[src/rtl/seq_divider_8bit.sv]
// seq_divider_8bit: multi-cycle restoring divider for the ALU's DIV/MOD path.
// Each cycle does one trial subtract, computed as an add of the complement.
// Start/busy/done handshake. The result is held until the next accepted start.
// Optional build macro: DIV_SIGNED_EN selects two's-complement operands. The
// datapath divides magnitudes and fixes up the signs when it enters DONE.
module seq_divider_8bit #(
    parameter int WIDTH = 8
) (
    input  logic             CLK,
    input  logic             reset,
    input  logic             start,
    input  logic [WIDTH-1:0] Dividend,
    input  logic [WIDTH-1:0] Divisor,
    output logic [WIDTH-1:0] Quotient,
    output logic [WIDTH-1:0] Remainder,
    output logic             busy,
    output logic             done,
    output logic             div_by_zero
);

    localparam int CNT_W = (WIDTH > 1) ? $clog2(WIDTH) : 1;
    localparam logic [CNT_W-1:0] CNT_LAST = CNT_W'(WIDTH - 1);
    localparam logic [CNT_W-1:0] CNT_ONE  = CNT_W'(1);
    localparam logic [WIDTH+1:0] SUM_ONE  = (WIDTH + 2)'(1);

    typedef enum logic [1:0] {
        S_IDLE = 2'd0,
        S_RUN  = 2'd1,
        S_DONE = 2'd2
    } state_t;

    state_t           state_q, state_d;
    logic [WIDTH-1:0] q_q, q_d;         // dividend shift register, fills with quotient bits
    logic [WIDTH-1:0] d_q, d_d;         // captured divisor (magnitude)
    logic [WIDTH:0]   r_q, r_d;         // partial remainder
    logic [CNT_W-1:0] cnt_q, cnt_d;
    logic [WIDTH-1:0] quot_q, quot_d;
    logic [WIDTH-1:0] rem_q, rem_d;
    logic             dbz_q, dbz_d;

    // Iteration datapath signals.
    logic [WIDTH:0]   r_shift;
    logic [WIDTH+1:0] sum;
    logic             no_borrow;
    logic [WIDTH:0]   r_next;
    logic [WIDTH-1:0] q_next;
    logic [WIDTH-1:0] a_mag, b_mag;

    // The remainder's top bit is always zero after a restore. Only the lower
    // bits feed the next shift and the result.
    logic unused_bits;
    assign unused_bits = r_q[WIDTH] ^ r_next[WIDTH];

`ifdef DIV_SIGNED_EN
    localparam logic [WIDTH-1:0] ONE = WIDTH'(1);
    logic neg_quot_q, neg_quot_d;
    logic neg_rem_q, neg_rem_d;
`endif

    // One restoring step. T = R' + ~D + 1 at WIDTH+1 bits. A carry out means no borrow.
    always_comb begin
        r_shift   = {r_q[WIDTH-1:0], q_q[WIDTH-1]};
        sum       = {1'b0, r_shift} + {1'b0, ~{1'b0, d_q}} + SUM_ONE;
        no_borrow = sum[WIDTH+1];
        r_next    = no_borrow ? sum[WIDTH:0] : r_shift;
        q_next    = {q_q[WIDTH-2:0], no_borrow};
`ifdef DIV_SIGNED_EN
        a_mag = Dividend[WIDTH-1] ? (~Dividend + ONE) : Dividend;
        b_mag = Divisor[WIDTH-1]  ? (~Divisor + ONE)  : Divisor;
`else
        a_mag = Dividend;
        b_mag = Divisor;
`endif
    end

    // Next-state and register-load decisions for the IDLE/RUN/DONE sequence.
    always_comb begin
        state_d = state_q;
        q_d     = q_q;
        d_d     = d_q;
        r_d     = r_q;
        cnt_d   = cnt_q;
        quot_d  = quot_q;
        rem_d   = rem_q;
        dbz_d   = dbz_q;
`ifdef DIV_SIGNED_EN
        neg_quot_d = neg_quot_q;
        neg_rem_d  = neg_rem_q;
`endif
        case (state_q)
            S_IDLE: begin
                if (start) begin
                    q_d   = a_mag;
                    d_d   = b_mag;
                    r_d   = '0;
                    cnt_d = '0;
`ifdef DIV_SIGNED_EN
                    neg_quot_d = Dividend[WIDTH-1] ^ Divisor[WIDTH-1];
                    neg_rem_d  = Dividend[WIDTH-1];
`endif
                    if (Divisor == '0) begin
                        // Zero divisor skips iterating. The result is fixed.
                        state_d = S_DONE;
                        quot_d  = '1;
                        rem_d   = Dividend;
                        dbz_d   = 1'b1;
                    end else begin
                        state_d = S_RUN;
                    end
                end
            end
            S_RUN: begin
                q_d   = q_next;
                r_d   = r_next;
                cnt_d = cnt_q + CNT_ONE;
                if (cnt_q == CNT_LAST) begin
                    state_d = S_DONE;
                    dbz_d   = 1'b0;
`ifdef DIV_SIGNED_EN
                    // Two's-complement negate. Most-negative / -1 wraps back to most-negative.
                    quot_d = neg_quot_q ? (~q_next + ONE) : q_next;
                    rem_d  = neg_rem_q ? (~r_next[WIDTH-1:0] + ONE) : r_next[WIDTH-1:0];
`else
                    quot_d = q_next;
                    rem_d  = r_next[WIDTH-1:0];
`endif
                end
            end
            S_DONE: begin
                state_d = S_IDLE;
            end
            default: begin
                state_d = S_IDLE;
            end
        endcase
    end

    // State and datapath registers. Reset discards any in-flight division.
    always_ff @(posedge CLK) begin
        if (reset) begin
            state_q <= S_IDLE;
            q_q     <= '0;
            d_q     <= '0;
            r_q     <= '0;
            cnt_q   <= '0;
            quot_q  <= '0;
            rem_q   <= '0;
            dbz_q   <= 1'b0;
`ifdef DIV_SIGNED_EN
            neg_quot_q <= 1'b0;
            neg_rem_q  <= 1'b0;
`endif
        end else begin
            state_q <= state_d;
            q_q     <= q_d;
            d_q     <= d_d;
            r_q     <= r_d;
            cnt_q   <= cnt_d;
            quot_q  <= quot_d;
            rem_q   <= rem_d;
            dbz_q   <= dbz_d;
`ifdef DIV_SIGNED_EN
            neg_quot_q <= neg_quot_d;
            neg_rem_q  <= neg_rem_d;
`endif
        end
    end

    assign Quotient    = quot_q;
    assign Remainder   = rem_q;
    assign div_by_zero = dbz_q;
    assign busy        = (state_q != S_IDLE);
    assign done        = (state_q == S_DONE);

endmodule

[config.mk]
export PLATFORM = ihp-sg13g2
export DESIGN_NAME = seq_divider_8bit
export DESIGN_NICKNAME = d
export VERILOG_FILES = /design/src/rtl/seq_divider_8bit.sv
export SDC_FILE = /design/constraint.sdc
export NUM_CORES = 1
export LEC_CHECK = 0
export ABC_AREA = 1
export BUFFER_PORTS_ARGS = -buffer_cell sg13g2_buf_2
export CAP_MARGIN = 10
export CORE_AREA = 18 18 109 112
export CTS_CLUSTER_SIZE = 4
export DETAILED_ROUTE_END_ITERATION = 6
export DIE_AREA = 0 0 127 130
export GPL_TIMING_DRIVEN = 0
export PLACE_DENSITY_LB_ADDON = 0.12
export SYNTH_ARGS = -nofsm -noshare
export SYNTH_HDL_FRONTEND = slang
export SYNTH_SLANG_ARGS = --single-unit
[constraint.sdc]
create_clock -name CLK -period 1.7 [get_ports CLK]
set_input_delay 0.255 -clock CLK [delete_from_list [all_inputs] [get_ports CLK]]
set_output_delay 0.255 -clock CLK [all_outputs]
set_load 0.01 [all_outputs]
==> impl_summary.md, run 1 <==
Worst setup path
The worst setup path is captured at a register. Walking the worst path, the cells encountered are inv_2, nor2_2, o21ai_1, nand2_1, nand2_2, nand2_2, nand2_2, nand2_2, nand2_2, nand2_2, nand2_2, nand2_2, nand2_2, nand2_2, nand2_2, nor2_2, buf_8, nand2_1, o21ai_1, buf_2, nor2b_1, nor2_1. The largest fanout on the critical path is 4. The register-to-register path setup slack is 0.004 ns. The signal arrival time at the worst endpoint is about 1.8 ns. For the worst setup path, the data required time is 1.81 ns. The critical path startpoint category is a register. The category of the most critical setup path is register to register.

The most prevalent standard cell on the critical path is nand2_2. The largest single stage delay on the critical path is 0.21 ns. The worst-path cell with the longest stage delay is dfrbpq_2.

Global routing
The initial antenna violation count is 0. The first-pass GRT wire length is roughly 14000 um. The number of global-route vias before repair came to 2208. The largest net degree at the start of global routing is 9. The sum of overflow across all layers after global routing is 0.

In the global route stage, overall resource usage came out at 7.609%.

Floorplanning
The floorplan step defined a die boundary enclosing around 17000 sq um. The core region is 8230 sq um. The die outline width is between 100 and 150 um. Once the floorplan was initialized, standard cells occupied between 50% and 60% of the core. The floorplan has 24 rows. The vertical die dimension is about 130 um. The well-tap cell count is 0. The top-level port count is 38.

Detailed routing
For this run, design rule violations remaining after detail routing come to 0. The count of nets left with antenna violations once routing finished came out at 0. The final route contains about 2.1k vias. The number of detailed-route iterations in the first pass is 4. The initial DRC count is roughly 120.

The wire length per cell after detailed routing is around 22 um. The sum of routed wire length over all layers is around 9000 um. Dividing the detail-routed via count by the number of cells gives approximately 5.3.

CTS
The number of clock buffers inserted by TritonCTS is 9. The number of hold buffers added after CTS was 0. Clock latency on the worst-skew pair, taken at its later pin, is 0.24 ns. Clock-pin slew was measured on the worst setup and hold paths at around 0.05 ns. The H-tree was split into 3 levels. The maximum buffer depth of the clock tree is 2. In this run the clock root is driven by a buf_4. The TritonCTS clock tree is built. The total number of clock tree sinks is 46.

Logic synthesis
The sequential fraction of the synthesis area is roughly 50%. The mux contribution to synthesized area is 0%. The XOR/XNOR share of the synthesized area is 4.299%.

After synthesis, the largest family of logic cells by area is simple AND/OR/NAND/NOR gates. The most instantiated flip-flop cell in the synthesis netlist is dfrbpq_1. The cell taking the most area after synthesis is dfrbpq_1.

In the synthesized netlist, the number of instances is ~280. For this run, the number of Yosys warnings is 1. The most repeated cell in the gate-level netlist after synthesis is dfrbpq_1.

The total of flip-flops plus latches after synthesis is 46. Yosys attributes the largest share of cell area to dfrbpq_1 51%, o21ai_1 7.9%, a21oi_1 7.2%. The compound-cell area share of the yosys netlist is between 10% and 20%.

The top cell type by area accounts for approximately half of the synthesized area. Summing every instance area after synthesis gives approximately 4400 sq um. After Yosys synthesis, and, or, nand and nor cells account for about a fifth of the synthesized area. Sorting the synthesized cells by how often they occur yields 46 x dfrbpq_1, 38 x o21ai_1, 36 x nor2_1. Counting distinct cell types in the post-synthesis netlist gives 21.

Dividing the synthesized area by the synthesized cell count gives between 15 and 20 sq um.

Timing
In the finished design, the share of the clock period the worst path needs comes to 99.77%. The max-slew violation total from the final report came to 0. For this run, the top clock speed supported by timing is about 590 MHz. After layout, the minimum clock period comes to 1.696 ns. Setup repair after global routing could not meet its margin everywhere. The number of endpoints with negative hold slack in the final report is 0.

For the pin with the worst max-slew slack, the measured transition is around 0.22 ns. The worst relative slew slack is 91.40%. The setup skew after layout is approximately 0.0065 ns. Setup violations remaining at the end of the flow were counted as 0.

The max-fanout violation count is 0. Hold is met by roughly 0.19 ns. Once routing completed, OpenROAD measured the worst setup slack at around 0.0040 ns.

Placement
In this run the tool buffered the top-level ports with 36 buffer cells. Once placement finished, the instance area stood at 5122 sq um. The worst slack at placement is -0.03537 ns. At the end of routability-driven placement, the weighted congestion stood at approximately 0.47. The detailed-placement wirelength estimate is roughly 6800 um.

Status
The flow ran to the end, and the final reports show no timing, DRC or antenna violations.

Power and ir drop
In this run the power density over the cells is between 500 and 600 nW/um^2. IR analysis of the VDD net gives a maximum drop of slightly below 5 mV. In this run the static leakage power is around 200 nW.

Cells and area
The net count reported at finish is approximately 420. The relative area change from synthesis to final layout is 24.64%. Fill cells in the final layout number 446. The cell area after layout is roughly 5500 sq um. The final design utilization is approximately 66%. The number of antenna diodes in the final layout is 0. In the final layout, the share of cells above drive strength 1 is 21.04%.

Run
The max capacitance violation total is 0.

Min path
The worst min-delay path class is input pin to register.
## critical path, delay by kind of cell (launching register included)
family,cells,cell delay [ns]
AND/OR/NAND/NOR,17,0.94
buffers and inverters,3,0.25
flip-flops,1,0.21
AO/OA/AOI/OAI,2,0.16
## sequential cells by signal, summed over array words and instances (netlist names)
| name | count |
|---|---|
| d_q | 8 |
| Remainder | 8 |
| Quotient | 8 |
| state_q | 2 |
| q_q | 8 |
| div_by_zero | 1 |
| r_q | 8 |
| cnt_q | 3 |
## metal layers
metal	wire, um	vias up	global-route usage, %
Metal1	-	1158	-
Metal2	4886	915	19.75
Metal3	3569	63	11.53
Metal4	308	7	0
Metal5	18	-	0
## logic make-up (layout without fill, tap and decap cells)
kind of cell | after synthesis | after routing
and+or+nand+nor | 111 | 111
AOI/OAI and AO/OA | 76 | 76
DFF | 46 | 46
buffers and inverters | 37 | 112
xor gates and xnor gates | 13 | 13
other | 1 | 46
## worst paths after layout
check	startpoint	cells past startpoint	to
worst max-delay path	d_q[0]	22	Remainder[4]
worst min-delay path	reset	2	q_q[0]
worst max register to register	d_q[0]	22	Remainder[4]
worst min register to register	cnt_q[2]	2	cnt_q[2]
## power by group
group / switching [mW] / internal [mW]
registers: 0.0739 / 1.70
logic: 0.472 / 0.391
clock network: 0.237 / 0.198
## through the flow
step                std cells  power (mW)  setup TNS (ns)
detailed placement        376       2.517         -0.1590
global route              404       3.231          -1.092
floorplan                 329       2.274               0
global placement          365       2.476               0
finish                    404       3.072               0
CTS                       394       2.992               0
## final cells by class
cell class	instances	area (sq um)	area share, %
inverter	24	136.1	2.488
clock inverter	2	10.89	0.1990
timing repair buffer	64	589.7	10.78
sequential	46	2259	41.29
buffer	13	176.0	3.217
multi-input combinational	200	1834	33.53
tie	46	333.8	6.103
clock buffer	9	130.6	2.388
## layout by cell type, fill, tap and decap left out
cell	n
dfrbpq_2	3
nand2_2	14
dfrbpq_1	43
a21oi_1	35
inv_1	23
xor2_1	1
inv_2	3
nor3_1	2
buf_8	7
buf_4	12
buf_1	28
nor2_1	32
nor4_1	3
o21ai_1	38
a221oi_1	3
tiehi	46
buf_2	39
xnor2_1	12
nor2b_1	19
nand3_1	5
nand2_1	29
nor2_2	7
## repair_timing
action | CTS | global route
gates resized for setup | 0 | 10
setup buffers | 7 | 10
setup endpoints to repair | 9 | 25
pin swaps | 3 | 9
(Power assumes the default switching activity.)
==> inputs of run 2 (changes only) <==
Clock period 1.7 ns to 2.1 ns, I/O delays scaled along.
==> impl_summary.md, run 2 (synthesis results as in run 1) <==
Status
The flow ran to the end, and the final reports show no timing, DRC or antenna violations.

CTS
The total number of clock tree sinks is 46. The number of hold buffers added after CTS is 0. The number of clock buffers inserted by TritonCTS is 9. The count of buffers added by post-CTS timing repair for setup is 0. TritonCTS built the clock tree.

The H-tree generated during clock tree synthesis spans 3 levels. The post-cts sizing count is 0. The cell chosen for the clock root is buf_4. The maximum buffer depth of the clock tree is 2. The latest clock arrival within the worst-skew pair is between 0.2 and 0.25 ns. The clock slew at the register clock pins of the worst setup and hold paths is about 0.040 ns.

Worst setup path
The worst endpoint required time is ~2.2 ns. The signal arrival time at the worst endpoint is 1.87 ns. The largest fanout on the critical path is 8. The critical path in this run is classified as register to register.

The worst setup path is captured at a register. The worst setup path is launched from a register.

Cells and area
The number of diodes is 0. For this run, the post-layout net count is approximately 410. In the final layout, flip-flops and latches occupy between 2000 and 2500 sq um. Counting the fill cells in the layout gives 464. The number of standard cells in the layout, taps in and fillers out is ~390. The final design utilization is a little under two thirds. Cells with a size suffix above 1 make up between 10% and 20% of the layout. The cell area after layout is 5264 sq um.

The relative area change from synthesis to final layout is 19.93%. In the final layout, the multi-input gates occupy roughly 1800 sq um. In the layout the commonest cells are 46 x dfrbpq_1, 46 x tiehi, 38 x o21ai_1, 37 x buf_2, 36 x nor2_1.

Placement
The cell area reported after detailed placement is approximately 5100 sq um. The count of port buffers added during placement is 36. Prior to clock tree synthesis, the placed netlist has a worst setup slack of ~0.31 ns. The last weighted congestion value of the routability-driven placer is approximately 0.47. Detailed placement finished with a half-perimeter wire length of 6846 um. The number of cells in the design after placement is between 300 and 400.

Floorplanning
Once the floorplan was initialized, standard cells occupied between 50% and 60% of the core. The well-tap cell count is 0. In this run the count of I/O pins placed on the die edge is 38. The floorplan has 24 rows. The vertical die dimension is around 130 um. The floorplan step defined a die boundary enclosing roughly 17000 sq um.

The standard cell core area is around 8200 sq um. From left edge to right edge, the die measures 127 um.

Global routing
After global routing the overflow that remains totals 0. The number of global-route vias before repair is between 2k and 2.5k. The first-pass GRT wire length is 13510 um. The overall routing resource usage is 7.510%. The initial antenna violation count came to 0. The largest net degree at the start of global routing is 9.

Min path
The worst min-delay path class is input pin to register.

Detailed routing
The number of detailed-route iterations in the first pass is 5. The Metal4 wirelength from detailed routing is approximately 210 um. The sum of routed wire length over all layers is 8540 um. The routed layout has approximately 2.1k vias.

In the routed design, unresolved DRC markers number 0. Dividing the detail-routed via count by the number of cells gives between 5 and 6. The detailed router finished its first iteration with between 90 and 100 violations. Once detail routing completed, the nets flagged for antenna violations numbered 0.

Dividing the detail-routed wire length by the instance count gives 22.07 um. In the detailed route, the total length drawn on Metal3 is around 3600 um. The total routed wire length on the Metal2 layer is around 4700 um.

Timing
The tightest hold margin is about 0.25 ns. Setup repair after global routing left no endpoint under its margin. The max-slew violation total from the final report was 0. The setup skew after layout is between 0.005 and 0.006 ns. The max-fanout violation count was 0. Subtracting the final worst setup slack from the clock period gives roughly 1.8 ns.

The total setup violations reported at the end of the flow is 0. The minimum setup slack in the final design is approximately 0.35 ns. The setup TNS is 0 ns. The number of endpoints with negative hold slack in the final report is 0. Of the available clock period, the critical path in the final layout requires a little over four fifths. Measured against its own limit, the worst slew margin works out to 88.81%.

Derived from the worst setup path, the maximum achievable clock frequency is between 500 and 600 MHz. The slew of the pin with the lowest slew margin is approximately 0.28 ns.

Power and ir drop
The peak supply drop is approximately 4.7 mV. In this run, the clock network consumes between 10% and 20% of the power. Power comes to between 2 and 2.5 mW.

The share of total power dissipated in combinational logic is between 20% and 30%. Sequential cells account for around 60% of the total power. In this run the power spent charging and discharging nets is around 610 uW.

In this run the static leakage power is approximately 200 nW. Net switching is between 20% and 30% of the power. The cell-internal power is 1.770 mW. The power per standard cell area is 451.6 nW/um^2.

Run
Max-cap violations in this run came to 0.
-- run 2: cell types whose count changed in the layout (fill, tap and decap cells not counted) --
| cell | change |
|---|---|
| dfrbpq_1 | +3 |
| buf_2 | -2 |
| buf_4 | -1 |
| buf_8 | -3 |
| nor2_2 | -4 |
| nor2_1 | +4 |
| nand2_2 | -1 |
| dfrbpq_2 | -3 |
| buf_1 | -11 |
| nand2_1 | +1 |
-- run 2: worst paths after layout --
path	cells past startpoint	startpoint	slack [ns]	end
max	18	q_q[7]	0.35	Remainder[2]
min reg2reg	2	cnt_q[2]	0.30	cnt_q[2]
min	2	reset	0.25	q_q[0]
max reg2reg	18	q_q[7]	0.35	Remainder[2]
-- run 2: power by group through the flow --
stage	Clock [mW]	Combinational (mW)	Sequential, mW
3_3_place_gp	0	0.561	1.44
6_report	0.354	0.590	1.43
2_1_floorplan	0	0.395	1.45
3_5_place_dp	0	0.588	1.45
5_1_grt	0.396	0.659	1.44
4_1_cts	0.367	0.590	1.43
-- run 2: worst max-delay path: stages, from the launching register on --
cell and delay (ns):
dfrbpq_1 0.24, nor2_2 0.07, o21ai_1 0.14, nand2_1 0.09
nand2_2 0.06, nand2_2 0.05, nand2_2 0.05, nand2_2 0.05
nand2_2 0.05, nand2_2 0.05, nand2_2 0.05, nand2_2 0.05
nand2_2 0.04, nand2_2 0.05, nand2_2 0.06, nand2_2 0.16
o21ai_1 0.24, nor2_1 0.08, nor2_1 0.06
-- run 2: cell type report --
class / instances / share of cell area (%)
Clock inverter: 2 / 0.2068
Inverter: 24 / 2.585
Sequential cell: 46 / 42.81
Buffer: 13 / 3.344
Timing Repair Buffer: 47 / 7.721
Clock buffer: 9 / 2.482
Multi-Input combinational cell: 200 / 34.51
Tie cell: 46 / 6.343
-- run 2: metal layers --
layer	global-route usage, %	part of all wire, %	vias to the layer above
Metal5	0	0	-
Metal3	11.42	42	48
Metal2	19.45	55	921
Metal1	-	-	1124
Metal4	0	2.4	0
